[src/rtl/postfix_eval.sv]
// Stack evaluator for single-digit ASCII postfix expressions; one char per cycle, result on a done pulse.
// Define POSTFIX_EVAL_DIV_EN to accept '/' as signed truncating division.
//
// state | meaning
// IDLE  | waiting for valid; the next valid char starts a fresh expression
// ACC   | accumulating an expression; valid low closes it and pulses done
module postfix_eval #(
  parameter int W     = 16,
  parameter int DEPTH = 16
) (
  input  logic         clk,
  input  logic         reset,
  input  logic         valid,
  input  logic [7:0]   postfix,
  output logic         done,
  output logic [W-1:0] result,
  output logic         error
);

  localparam int SPW = $clog2(DEPTH + 1);
  localparam int AW  = (DEPTH > 1) ? $clog2(DEPTH) : 1;

  typedef enum logic [0:0] {IDLE, ACC} state_t;

  state_t         state_q, state_d;
  logic [SPW-1:0] sp_q;
  logic           err_q;
  logic [W-1:0]   stack [DEPTH];

  logic [SPW-1:0] base_sp;
  logic           base_err;
  logic [AW-1:0]  top_idx, sec_idx, push_idx;
  logic [W-1:0]   opa, opb, alu, digit;
  logic           push, pop2, set_err;

  // A new expression starts from an empty stack and a clear error, without a cycle of its own.
  assign base_sp  = (state_q == IDLE) ? '0 : sp_q;
  assign base_err = (state_q == IDLE) ? 1'b0 : err_q;

  assign top_idx  = AW'(base_sp - SPW'(1));
  assign sec_idx  = AW'(base_sp - SPW'(2));
  assign push_idx = AW'(base_sp);
  assign opb      = stack[top_idx];
  assign opa      = stack[sec_idx];
  assign digit    = {{(W-4){1'b0}}, postfix[3:0]};

  always_comb begin
    state_d = state_q;
    case (state_q)
      IDLE:    if (valid)  state_d = ACC;
      ACC:     if (!valid) state_d = IDLE;
      default: state_d = IDLE;
    endcase
  end

  always_comb begin
    push    = 1'b0;
    pop2    = 1'b0;
    set_err = 1'b0;
    alu     = '0;
    if (valid && !base_err) begin
      if (postfix >= 8'h30 && postfix <= 8'h39) begin
        if (base_sp == SPW'(DEPTH)) set_err = 1'b1;
        else                        push    = 1'b1;
      end else begin
        case (postfix)
          8'h2B: alu = opa + opb;
          8'h2D: alu = opa - opb;
          8'h2A: alu = opa * opb;
`ifdef POSTFIX_EVAL_DIV_EN
          8'h2F: alu = (opb == '0) ? '0 : W'($signed(opa) / $signed(opb));
`endif
          default: set_err = 1'b1;
        endcase
        if (!set_err) begin
          if (base_sp < SPW'(2)) set_err = 1'b1;
`ifdef POSTFIX_EVAL_DIV_EN
          else if (postfix == 8'h2F && opb == '0) set_err = 1'b1;
`endif
          else pop2 = 1'b1;
        end
      end
    end
  end

  always_ff @(posedge clk or posedge reset) begin
    if (reset) begin
      state_q <= IDLE;
      sp_q    <= '0;
      err_q   <= 1'b0;
      done    <= 1'b0;
      result  <= '0;
      error   <= 1'b0;
    end else begin
      state_q <= state_d;
      done    <= 1'b0;
      if (valid) begin
        err_q <= base_err | set_err;
        if (push)      sp_q <= base_sp + SPW'(1);
        else if (pop2) sp_q <= base_sp - SPW'(1);
        else           sp_q <= base_sp;
      end else if (state_q == ACC) begin
        done <= 1'b1;
        if (!err_q && sp_q == SPW'(1)) begin
          result <= stack[top_idx];
          error  <= 1'b0;
        end else begin
          result <= '0;
          error  <= 1'b1;
        end
      end
    end
  end

  // Stack contents need no reset: the pointer alone defines what is live.
  always_ff @(posedge clk) begin
    if (push)      stack[push_idx] <= digit;
    else if (pop2) stack[sec_idx]  <= alu;
  end

endmodule

[config.mk]
export PLATFORM = ihp-sg13g2
export DESIGN_NAME = postfix_eval
export DESIGN_NICKNAME = d
export VERILOG_FILES = /design/src/rtl/postfix_eval.sv
export SDC_FILE = /design/constraint.sdc
export NUM_CORES = 1
export LEC_CHECK = 0
export BUFFER_PORTS_ARGS = -buffer_cell sg13g2_buf_2
export CELL_PAD_IN_SITES_DETAIL_PLACEMENT = 1
export CELL_PAD_IN_SITES_GLOBAL_PLACEMENT = 1
export CORE_UTILIZATION = 45
export CTS_CLUSTER_DIAMETER = 120
export DETAILED_ROUTE_END_ITERATION = 16
export PLACE_DENSITY_LB_ADDON = 0.25
export RECOVER_POWER = 100
export SYNTH_ARGS = -nofsm -noshare
export SYNTH_HDL_FRONTEND = slang
export SYNTH_SLANG_ARGS = --single-unit
[constraint.sdc]
create_clock -name clk -period 4.5 [get_ports clk]
set_input_delay 0.45 -clock clk [delete_from_list [all_inputs] [get_ports clk]]
set_output_delay 0.45 -clock clk [all_outputs]
set_load 0.02 [all_outputs]
# Yosys cells after proc, flatten, opt, wreduce, memory -nomap -nowiden
# Memory sizes are Yosys's and may differ from the RTL's.
# Index checks and enable logic that the tools add are counted.
[totals]
n_memories = 1
ff_bits = 25
ramBits = 256
word_cells = 66
[classes]
add_sub_neg = 5
n_mux = 35
n_bitwise = 2
reduce_logical = 8
mul = 1
order_cmp = 3
eq_ne = 5
[memory_table]
columns = ["name", "words", "word_bits", "read_ports", "rd_clocked_by_memory_dff", "write_ports", "line_no", "source"]
rows = [
  ["stack", 16, 16, 2, 0, 1, "28", "logic [W-1:0] stack [DEPTH];"],
]
[ops]
columns = ["operator", "count"]
rows = [
  ["$mux W16", 4],
  ["$pmux W16 S3", 1],
  ["$mux W1", 26],
  ["$eq A8 B6 Y1 const B", 3],
  ["$add A16 B16 Y16", 1],
  ["$mul A16 B16 Y16", 1],
  ["$reduce_or A16 Y1", 1],
  ["$sub A16 B16 Y16", 1],
  ["$mux W5", 3],
  ["$ge A8 B6 Y1 const B", 1],
  ["$le A8 B6 Y1 const B", 1],
  ["$add A5 B1 Y5 const B", 1],
  ["$eq A5 B1 Y1 const B", 1],
  ["$eq A5 B5 Y1 const B", 1],
  ["$lt A5 B2 Y1 const B", 1],
  ["$sub A5 B1 Y5 const B", 1],
  ["$mux W4", 1],
  ["$sub A4 B2 Y4 const B", 1],
  ["$logic_and A1 B1 Y1", 3],
  ["$reduce_or A3 Y1", 1],
  ["$logic_not A1 Y1", 2],
  ["$reduce_and A2 Y1", 1],
  ["$not A1 Y1", 1],
  ["$or A1 B1 Y1", 1],
]

# Depth between registers and ports, before layout
# Gate-level depths: netlist (run 1).
[depth]
ltp_word = 13
depth_mapped = 36
mapped_depth_nobuf = 22

# Worst setup path before layout (run 1)
# OpenSTA, ideal clock, no wires.
[synth_path]
kind = "flip-flop to flip-flop"
start = "reg sp_q[0]"
end = "mem stack[10][14]"
period_less_slack_ns = 3.899
stages_incl_launch_ff = 33
arrival_time_ns = 3.774
path_buffers = 10
path_slack_ns = 0.601
cell_sequence = "dfrbpq_1 > buf_8 > buf_16 > and2_1 > buf_1 > buf_4 > mux2_1 > a221oi_1 > a22oi_1 > buf_1 > o21ai_1 > buf_2 > xor2_1 > xor2_1 > buf_8 > a21oi_1 > nor2_1 > xnor2_1 > xnor2_1 > xnor2_1 > xnor2_1 > a21oi_2 > or3_1 > a221oi_1 > o21ai_1 > buf_4 > o21ai_1 > nand2_1 > xnor2_1 > a21oi_1 > buf_4 > buf_8 > o21ai_1"
[synth_between]
elab_chain_cells = 11
word_cells_on_any_way = 28
cone_classes = "4 x add/sub; 1 x mul; 1 x order compare; 1 x eq/ne; 19 x mux; 1 x reduce/logical; 1 x memory"
[synth_rtl]
columns = ["item", "line_no", "source"]
rows = [
  ["from (decl)", "26", "logic [SPW-1:0] sp_q;"],
  ["from (signal assigned)", "99", "if (push) sp_q <= base_sp + SPW'(1);"],
  ["from (signal assigned)", "100", "else if (pop2) sp_q <= base_sp - SPW'(1);"],
  ["from (signal assigned)", "101", "else sp_q <= base_sp;"],
  ["$mux W5 (*)", "37", "assign base_sp = (state_q == IDLE) ? '0 : sp_q;"],
  ["parallel branches: the longest is 10 deep, another holds $mem_v2 Z16 W16", "--", ""],
  ["to (decl)", "28", ""],
]
# Every way passes the cells marked *.

# Worst setup path in the final report (run 1)
[layout_path]
start = "reg sp_q[1]"
end = "mem stack[2][15]"
# The elaborated chain is that of the path after synthesis.

==> impl_metrics.env, run 1 <==
export IMPL_totalPowerFinal_uw=6261
export IMPL_via_count=24189
export IMPL_min_period_over_period_pct=106.5
export IMPL_fin_ws_ns=-0.2926
export IMPL_path_common_cell="sg13g2_buf_1"
export IMPL_worst_path_max_delay_cell="sg13g2_a221oi_1"
export IMPL_final_hold_violation_count=0
export IMPL_part_of_the_power_in_registers_pct=54.3
export IMPL_num_tap_cells=0
export IMPL_tightest_slew_ns=0.7208
export IMPL_layout_common_cells="sg13g2_buf_1, sg13g2_mux2_1, sg13g2_nand2_1, sg13g2_dfrbpq_1, sg13g2_tiehi"
export IMPL_placement_rows=81
export IMPL_clock_period_minus_final_worst_setup_slack_ns=4.793
export IMPL_grt_max_degree=9
export IMPL_die_area_um2=117800
export IMPL_synth_seq_area_share_pct=32.22
export IMPL_synth_cell_types=38
export IMPL_max_cap_violations=0
export IMPL_comb_power_share_pct=7.2
export IMPL_timing_hold_worst_class="flop to flop"
export IMPL_worstPathRequired_ns=4.62
export IMPL_diode_insertion_count_for_antenna_repair=0
export IMPL_cts_buffers=45
export IMPL_max_slew_margin_rel_pct=71.25
export IMPL_route_metal3_wl_um=53010
export IMPL_hold_bufs_at_cts=0
export IMPL_slew_violations=0
export IMPL_layout_drive_gt1_share_pct=7.536
export IMPL_finish_utilization_pct=53.12
export IMPL_max_vdd_ir_drop_v=0.005754
export IMPL_timing_critical_path_buf_inv=13
export IMPL_wl_um=125800
export IMPL_layout_nets=3603
export IMPL_synthesized_netlist_cell_count=2946
export IMPL_hp_start="result[8]"
export IMPL_num_fill_cells=6658
export IMPL_reg2reg_from="sp_q[1]"
export IMPL_cts_root_buffer="sg13g2_buf_16"
export IMPL_drt_pre_antenna_iters=5
export IMPL_area_delta_synth_final_pct=17.12
export IMPL_initial_core_util_pct=45.36
export IMPL_postRouteAntennaNets=0
export IMPL_clkTransAtPathRegs_ns=0.03
export IMPL_p_sw_share_pct=17.66
export IMPL_setup_violations=89
export IMPL_metal2_length_um=64150
export IMPL_gr_total_overflow=0
export IMPL_detail_route_drc_violations=0
export IMPL_route_metal4_wl_um=8567
export IMPL_cts_buffer_depth=3
export IMPL_antenna_violations_before_repair=0
export IMPL_clkPwrFrac_pct=38.5
export IMPL_ctsHtreeMaxLevel=3
export IMPL_p_switching_uw=1106
export IMPL_dieHeight_um=343.2
export IMPL_power_leakage_uw=2.662
export IMPL_end_kind="flop"
export IMPL_drv_fanout=0
export IMPL_vias_per_cell=6.727
export IMPL_failed_checks="setup timing"
export IMPL_global_route_usage_total_pct=13.67
export IMPL_drt_initial_drc_count=1825
export IMPL_placement_io_buffers=28
export IMPL_power_density_nw_per_um2=125.1
export IMPL_maximum_fanout_along_the_worst_path=8
export IMPL_status="complete, but fails checks"
export IMPL_cts_sink_count=281
export IMPL_latest_clock_arrival_within_the_worst_skew_pair_ns=0.27
export IMPL_intPower_uw=5153
export IMPL_cts_tree="built"
export IMPL_critPathMaxStageDelay_ns=0.34
export IMPL_crit_arrival_ns=4.92
export IMPL_synth_ff_type="sg13g2_dfrbpq_1"
export IMPL_cpLargestDelayFamily="buffers and inverters"
export IMPL_setup_repair_after_global_routing_missed_its_margin="true"
export IMPL_skew_ns=0.01229
export IMPL_synth_warning_count=1
export IMPL_floorplan_io_pins=29
export IMPL_drt_wirelength_per_cell_um=34.99
export IMPL_grt_pass1_wl_um=186200
export IMPL_die_w_um=343.2
export IMPL_critPathKind="flop to flop"
export IMPL_syn_cell_area_um2=42730
export IMPL_crit_path_start_kind="flop"
export IMPL_detailed_place_hpwl_um=101900
export IMPL_fp_coreArea_um2=94210
export IMPL_synth_area_per_cell_um2=14.50
export IMPL_achievable_frequency_mhz=208.7
export IMPL_postSynthRegisterBits=281
export IMPL_routabilityCongestion=0.5311
export IMPL_number_of_global_route_vias_before_repair=24026
export IMPL_mostFrequentLayoutCell="sg13g2_buf_1"
export IMPL_timing_critical_path_from="sp_q[1]"
export IMPL_topRoutingLayerUsed="Metal5"
power by group through the flow:
stage	clock network, µW	registers, µW	logic [µW]
2_1_floorplan	0	3420	312
3_3_place_gp	0	3420	413
3_5_place_dp	0	3420	426
4_1_cts	2420	3400	438
5_1_grt	2510	3400	488
6_report	2410	3400	451
logic make-up (layout without fill, tap and decap cells):
kind of cell | after synthesis | in the layout | share of synthesized area [%]
other | 1 | 256 | 0.01699
AOI/OAI and AO/OA | 656 | 656 | 15.87
xor gates and xnor gates | 245 | 245 | 8.323
muxes | 337 | 337 | 14.50
buffers and inverters | 412 | 807 | 8.603
DFF | 281 | 281 | 32.22
and+or+nand+nor | 1014 | 1014 | 20.47
worst paths after layout:
kind | endpoint | slack [ns] | depth (start not counted)
max reg2reg | stack[2][15] | -0.29 | 33
min reg2reg | result[8] | 0.29 | 2
min | result[8] | 0.29 | 2
min in group asynchronous | result[1] | 0.49 | 2
max in group asynchronous | sp_q[4] | 3.41 | 4
max | stack[2][15] | -0.29 | 33
cell usage after synthesis, types with 44 or more instances:
library cell,instances,area (µm²)
sg13g2_and2_1,60,544.3
sg13g2_a22oi_1,117,1269
sg13g2_a21oi_1,153,1388
sg13g2_a21o_1,57,723.9
sg13g2_nand2b_1,73,662.3
sg13g2_nand2_1,323,2344
sg13g2_xor2_1,53,769.3
sg13g2_a221oi_1,72,1045
sg13g2_mux2_1,333,6042
sg13g2_nor2_1,192,1393
sg13g2_dfrbpq_1,281,13770
sg13g2_o21ai_1,253,2295
sg13g2_buf_2,75,680.4
sg13g2_nand4_1,44,479.0
sg13g2_nand3_1,86,780.2
sg13g2_xnor2_1,192,2787
sg13g2_buf_1,214,1553
sg13g2_inv_1,66,359.3
sg13g2_or2_1,52,471.7
metrics by stage:
step | hold slack, ns | worst slack [ns] | cells | TNS (ns) | cell area (µm²)
floorplan | 0.2699 | 0.6006 | 3201 | 0 | 44580
CTS | 0.2894 | -0.09850 | 3596 | -3.703 | 49880
detailed placement | 0.2826 | -0.4611 | 3471 | -33.26 | 46500
finish | 0.2866 | -0.2926 | 3596 | -17.37 | 50040
global route | 0.3017 | -0.5981 | 3596 | -49.03 | 50040
global placement | 0.2793 | -0.3643 | 3470 | -21.05 | 46490
timing repair:
item / 4_1_cts / 5_1_grt
endpoints found under the setup margin: 105 / 138
pin swaps: 54 / 40
gates resized for setup: 75 / 39
setup buffers: 74 / 30
layer usage:
layer / vias to the layer above / global-route usage [%]
Metal1: 11462 / -
Metal2: 11637 / 34.64
Metal4: 11 / 0.9753
Metal3: 1079 / 20.47
Metal5: - / 0
cell type report:
type	instances	area, µm²	share of cell area (%)
repair buffers	688	6389	12.77
tie cells	256	1858	3.713
clock inverters	1	10.89	0.02175
flip-flops and latches	281	13770	27.52
clock buffers	50	2246	4.488
multi-input cells	2252	25390	50.73
inverters	68	379.2	0.7577
registers in the layout, indices dropped and copies added, names as in the netlist:
signal	cells
error	1
sp_q	5
err_q	1
state_q	1
result	16
done	1
stack	256
tightest hold or removal path, cell delays in order (launching register included):
cell             delay (ns)
sg13g2_dfrbpq_1        0.18
sg13g2_nand2_1         0.04
sg13g2_o21ai_1         0.04
No activity file was read; power rests on OpenSTA's default activity.
==> run 2, diff against run 1 <==
CORE_MARGIN = 24   (was not set)
==> impl_metrics.env, run 2 (synthesis gave the netlist of run 1 again) <==
export IMPL_status="complete, but fails checks"
export IMPL_failed_checks="setup timing"
export IMPL_tightest_slew_ns=0.5550
export IMPL_timing_hold_worst_class="flop to flop"
export IMPL_achievable_frequency_mhz=221.0
export IMPL_setup_repair_after_global_routing_missed_its_margin="true"
export IMPL_setup_violations=12
export IMPL_clock_period_minus_final_worst_setup_slack_ns=4.526
export IMPL_skew_ns=0.01388
export IMPL_critPathKind="flop to flop"
export IMPL_top_register="stack"
export IMPL_timing_critical_path_from="sp_q[0]"
export IMPL_mostFrequentLayoutCell="sg13g2_buf_1"
export IMPL_grt_pass1_wl_um=186600
export IMPL_postLayoutCellArea_um2=50850
export IMPL_final_hold_violation_count=0
export IMPL_via_count=24630
export IMPL_p_switching_uw=1125
export IMPL_layout_drive_gt1_share_pct=9.515
export IMPL_placement_rows=80
export IMPL_totalPowerFinal_uw=6305
export IMPL_drt_wirelength_per_cell_um=35.69
export IMPL_wl_um=130200
export IMPL_number_of_global_route_vias_before_repair=23965
export IMPL_route_metal3_wl_um=54820
export IMPL_routabilityCongestion=0.5390
export IMPL_hp_start="result[8]"
export IMPL_diode_insertion_count_for_antenna_repair=0
export IMPL_placed_area_um2=46570
export IMPL_cts_buffer_depth=3
export IMPL_part_of_the_power_in_registers_pct=53.9
export IMPL_drt_pre_antenna_iters=5
export IMPL_antenna_violations_before_repair=0
export IMPL_max_slew_margin_rel_pct=77.86
export IMPL_hold_bufs_at_cts=0
export IMPL_grt_max_degree=9
export IMPL_postRouteAntennaNets=0
export IMPL_detail_route_drc_violations=0
export IMPL_cts_sink_count=281
export IMPL_cts_root_buffer="sg13g2_buf_16"
export IMPL_die_area_um2=126800
export IMPL_critPathMaxStageDelay_ns=0.26
export IMPL_ctsHtreeMaxLevel=3
export IMPL_worst_path_max_delay_cell="sg13g2_dfrbpq_2"
export IMPL_crit_arrival_ns=4.66
export IMPL_layout_common_cells="sg13g2_buf_1, sg13g2_mux2_1, sg13g2_nand2_1, sg13g2_dfrbpq_1, sg13g2_tiehi"
export IMPL_max_ffs_per_register=256
export IMPL_layout_nets=3653
export IMPL_die_w_um=356.2
export IMPL_drt_initial_drc_count=1827
export IMPL_vias_per_cell=6.753
export IMPL_dieHeight_um=356.2
export IMPL_slew_violations=0
export IMPL_worst_hold_slack_ns=0.2797
export IMPL_latest_clock_arrival_within_the_worst_skew_pair_ns=0.28
export IMPL_placement_io_buffers=28
export IMPL_max_cap_violations=0
export IMPL_crit_path_start_kind="flop"
export IMPL_gr_total_overflow=0
export IMPL_route_metal4_wl_um=10270
export IMPL_initial_core_util_pct=45.93
export IMPL_power_density_nw_per_um2=124.0
export IMPL_clkPwrFrac_pct=38.7
export IMPL_detailed_place_hpwl_um=103100
export IMPL_fin_ws_ns=-0.02568
export IMPL_clkTransAtPathRegs_ns=0.03
export IMPL_comb_power_share_pct=7.4
export IMPL_end_kind="flop"
export IMPL_worstPathRequired_ns=4.63
export IMPL_reg2reg_from="sp_q[0]"
export IMPL_global_route_usage_total_pct=12.78
export IMPL_num_tap_cells=0
export IMPL_min_period_over_period_pct=100.6
export IMPL_reg_largest_list="stack: 256 flops, result: 16 flops, sp_q: 5 flops"
export IMPL_drv_fanout=0
export IMPL_max_vdd_ir_drop_v=0.003084
export IMPL_cts_tree="built"
export IMPL_metal2_length_um=64880
export IMPL_p_sw_share_pct=17.85
export IMPL_fp_coreArea_um2=93040
export IMPL_cts_buffers=45
export IMPL_intPower_uw=5177
export IMPL_area_delta_synth_final_pct=19.01
export IMPL_power_leakage_uw=2.553
export IMPL_maximum_fanout_along_the_worst_path=8
export IMPL_floorplan_io_pins=29
-- run 2: changes by cell type in the layout (fill, tap and decap cells not counted), sizes merged --
cell,previous run,this run
buf,738,788
inv,69,70
-- run 2: path summary, 6_finish.rpt --
check	to	slack [ns]	cells after the start
min in group asynchronous	sp_q[2]	0.67	2
max reg2reg	stack[6][14]	-0.03	30
min	result[8]	0.28	2
max	stack[6][14]	-0.03	30
max in group asynchronous	result[8]	3.06	5
min reg2reg	result[8]	0.28	2
-- run 2: layout make-up --
class,instances,area [µm²]
Fill cell,6491,42190
Multi-Input combinational cell,2252,25550
Sequential cell,281,13770
Timing Repair Buffer,738,7013
Clock buffer,50,2268
Tie cell,256,1858
Inverter,68,382.8
Clock inverter,2,10.89
-- run 2: power groups by stage --
stage / Sequential [µW] / Combinational, µW / Clock [µW]
floorplan: 3420 / 312 / 0
global placement: 3420 / 411 / 0
detailed placement: 3420 / 424 / 0
CTS: 3390 / 434 / 2440
global route: 3400 / 510 / 2530
finish: 3400 / 469 / 2440
-- run 2: worst max-delay path: cells and delay by family, from the launching register on --
kind            cells  cell delay (ns)
buf+inv             8             0.97
flops               1             0.26
compound gates     12             1.44
xor+xnor            5             0.94
simple gates        5             0.74
-- run 2: repair_timing --
action | CTS | global route
pin swaps | 21 | 140
endpoints found under the hold margin | 0 | 0
setup buffers | 19 | 97
gates resized for setup | 30 | 178
endpoints found under the setup margin | 123 | 134
-- run 2: stage by stage --
stage	util, %	TNS, ns	cells	worst slack, ns
4_1_cts	52.81	0	3552	0.009238
3_5_place_dp	50.06	-30.94	3481	-0.4226
3_3_place_gp	50.06	-17.95	3481	-0.3184
2_1_floorplan	-	0	3201	0.6006
5_1_grt	54.65	-16.17	3647	-0.2942
6_report	54.65	-0.1079	3647	-0.02568
-- run 2: metal layers --
metal   GRT usage [%]  vias up  part of all wire, %
Metal4         0.6306       11                  7.9
Metal2          32.19    11815                   50
Metal3          19.61     1252                   42
Metal5              0        -                 0.14
Metal1              -    11552                    -
==> run 3, diff against run 2 <==
CORE_UTILIZATION = 25   (was 45)
==> impl_metrics.env, run 3 (synthesis gave the netlist of run 1 again) <==
export IMPL_status="complete, but fails checks"
export IMPL_failed_checks="setup timing"
export IMPL_timing_hold_worst_class="flop to flop"
export IMPL_antenna_violations_before_repair=0
export IMPL_layout_nets=3758
export IMPL_via_count=23576
export IMPL_detailed_place_hpwl_um=113100
export IMPL_grt_pass1_wl_um=198700
export IMPL_wl_um=140000
export IMPL_hp_start="result[8]"
export IMPL_num_tap_cells=0
export IMPL_initial_core_util_pct=25.33
export IMPL_holdPathEnd="result[8]"
export IMPL_floorplan_io_pins=29
export IMPL_fin_ws_ns=-0.07001
export IMPL_placement_rows=108
export IMPL_postRouteAntennaNets=0
export IMPL_crit_path_start_kind="flop"
export IMPL_drt_pre_antenna_iters=5
export IMPL_layout_drive_gt1_share_pct=9.699
export IMPL_tightest_slew_ns=0.7350
export IMPL_top_register="stack"
export IMPL_latest_clock_arrival_within_the_worst_skew_pair_ns=0.29
export IMPL_die_area_um2=212900
export IMPL_part_of_the_power_in_registers_pct=52.6
export IMPL_gr_total_overflow=0
export IMPL_cts_buffer_depth=3
export IMPL_global_route_usage_total_pct=8.246
export IMPL_timing_reg2reg_worst_path_depth=36
export IMPL_die_w_um=461.4
export IMPL_route_metal4_wl_um=4499
export IMPL_cts_sink_count=281
export IMPL_maximum_fanout_along_the_worst_path=6
export IMPL_totalPowerFinal_uw=6457
export IMPL_max_ffs_per_register=256
export IMPL_slew_violations=0
export IMPL_rrSetupSlack_ns=-0.07
export IMPL_hold_path_depth=2
export IMPL_crit_arrival_ns=4.71
export IMPL_diode_insertion_count_for_antenna_repair=0
export IMPL_clkPwrFrac_pct=40.0
export IMPL_max_cap_violations=0
export IMPL_worst_hold_slack_ns=0.2817
export IMPL_max_slew_margin_rel_pct=70.69
export IMPL_worst_path_max_delay_cell="sg13g2_dfrbpq_2"
export IMPL_route_metal3_wl_um=63050
export IMPL_max_vdd_ir_drop_v=0.007401
export IMPL_intPower_uw=5266
export IMPL_setup_violations=28
export IMPL_cts_root_buffer="sg13g2_buf_16"
export IMPL_drt_wirelength_per_cell_um=37.31
export IMPL_vias_per_cell=6.282
export IMPL_topRoutingLayerUsed="Metal5"
export IMPL_p_sw_share_pct=18.33
export IMPL_critPathKind="flop to flop"
export IMPL_end_kind="flop"
export IMPL_power_leakage_uw=7.244
export IMPL_placement_io_buffers=28
export IMPL_hold_bufs_at_cts=0
export IMPL_layout_common_cells="sg13g2_buf_1, sg13g2_mux2_1, sg13g2_nand2_1, sg13g2_dfrbpq_1, sg13g2_tiehi"
export IMPL_reg2reg_from="sp_q[1]"
export IMPL_clkTransAtPathRegs_ns=0.03
export IMPL_ctsHtreeMaxLevel=3
export IMPL_num_fill_cells=12488
export IMPL_reg_largest_list="stack: 256 flops, result: 16 flops, sp_q: 5 flops"
export IMPL_min_period_over_period_pct=101.6
export IMPL_final_hold_violation_count=0
export IMPL_clock_period_minus_final_worst_setup_slack_ns=4.570
export IMPL_critPathMaxStageDelay_ns=0.22
export IMPL_fp_coreArea_um2=168700
export IMPL_comb_power_share_pct=7.4
export IMPL_grt_max_degree=9
export IMPL_dieHeight_um=461.4
export IMPL_achievable_frequency_mhz=218.8
export IMPL_area_delta_synth_final_pct=21.09
export IMPL_r2r_end="stack[12][14]"
export IMPL_number_of_global_route_vias_before_repair=24402
export IMPL_worstPathRequired_ns=4.64
export IMPL_cts_tree="built"
export IMPL_metal2_length_um=72470
export IMPL_p_switching_uw=1184
export IMPL_cts_buffers=47
export IMPL_skew_ns=0.01265
export IMPL_mostFrequentLayoutCell="sg13g2_buf_1"
export IMPL_drt_initial_drc_count=1305
export IMPL_detail_route_drc_violations=0
export IMPL_drv_fanout=0
export IMPL_routabilityCongestion=0.5173
export IMPL_power_density_nw_per_um2=124.8
export IMPL_setup_repair_after_global_routing_missed_its_margin="true"
## run 3: cell types whose count changed in the layout (fill, tap and decap cells not counted), sizes merged
cell / delta
buf: +106
## run 3: metrics by stage
| stage | setup slack, ns | cells | instance area (µm²) | utilization [%] | setup TNS (ns) |
|---|---|---|---|---|---|
| final | -0.07001 | 3753 | 51740 | 30.67 | -1.339 |
| after global placement | -0.4985 | 3606 | 47960 | 28.43 | -22.93 |
| after detailed placement | -0.4807 | 3606 | 47960 | 28.43 | -21.22 |
| after CTS | 0.0009801 | 3718 | 51310 | 30.41 | 0 |
| after floorplan | 0.6006 | 3201 | 44580 | - | 0 |
| after global routing | -0.4588 | 3753 | 51740 | 30.67 | -22.78 |
## run 3: power by group through the flow
stage | logic, µW | registers (µW) | clock network [µW]
after floorplan | 312 | 3420 | 0
after global routing | 519 | 3390 | 2690
after detailed placement | 453 | 3420 | 0
final | 479 | 3390 | 2580
after CTS | 465 | 3390 | 2590
after global placement | 450 | 3420 | 0
## run 3: worst max-delay path by stage
| stage | slack [ns] | cells after the start | from | endpoint |
|---|---|---|---|---|
| final | -0.07 | 36 | sp_q[1] | stack[12][14] |
| after global routing | -0.46 | 31 | sp_q[0] | stack[8][15] |
| after CTS | 0.001 | 31 | sp_q[0] | stack[4][15] |
| after detailed placement | -0.48 | 26 | state_q | stack[8][15] |
| after global placement | -0.50 | 26 | sp_q[0] | stack[9][15] |
| after floorplan | 0.60 | 32 | sp_q[0] | stack[10][14] |
## run 3: routing by layer
metal | vias up | global-route usage [%]
Metal2 | 11310 | 19.93
Metal4 | 4 | 0.2146
Metal3 | 509 | 13.45
Metal1 | 11753 | -
Metal5 | - | 0
## run 3: repair_timing
item                                    in CTS  in global routing
setup buffers                               59                 39
endpoints found under the setup margin      94                 94
gates resized for setup                    112                 45
pin swaps                                   83                 75
hold endpoints to repair                     0                  0
## run 3: worst max-delay path: cells and delay by family (launching register included)
family	cells	cell delay, ns
DFF	1	0.22
buffers and inverters	15	1.55
xor gates and xnor gates	8	1.02
and+or+nand+nor	7	0.81
AOI/OAI and AO/OA	6	0.83
## run 3: layout make-up
class / count / area, µm² / share of cell area (%)
clock inverters: 2 / 10.89 / 0.02104
clock buffers: 53 / 2382 / 4.604
multi-input cells: 2252 / 25470 / 49.22
repair buffers: 841 / 7876 / 15.22
inverters: 68 / 375.6 / 0.7259
flip-flops and latches: 281 / 13770 / 26.62
tie cells: 256 / 1858 / 3.591
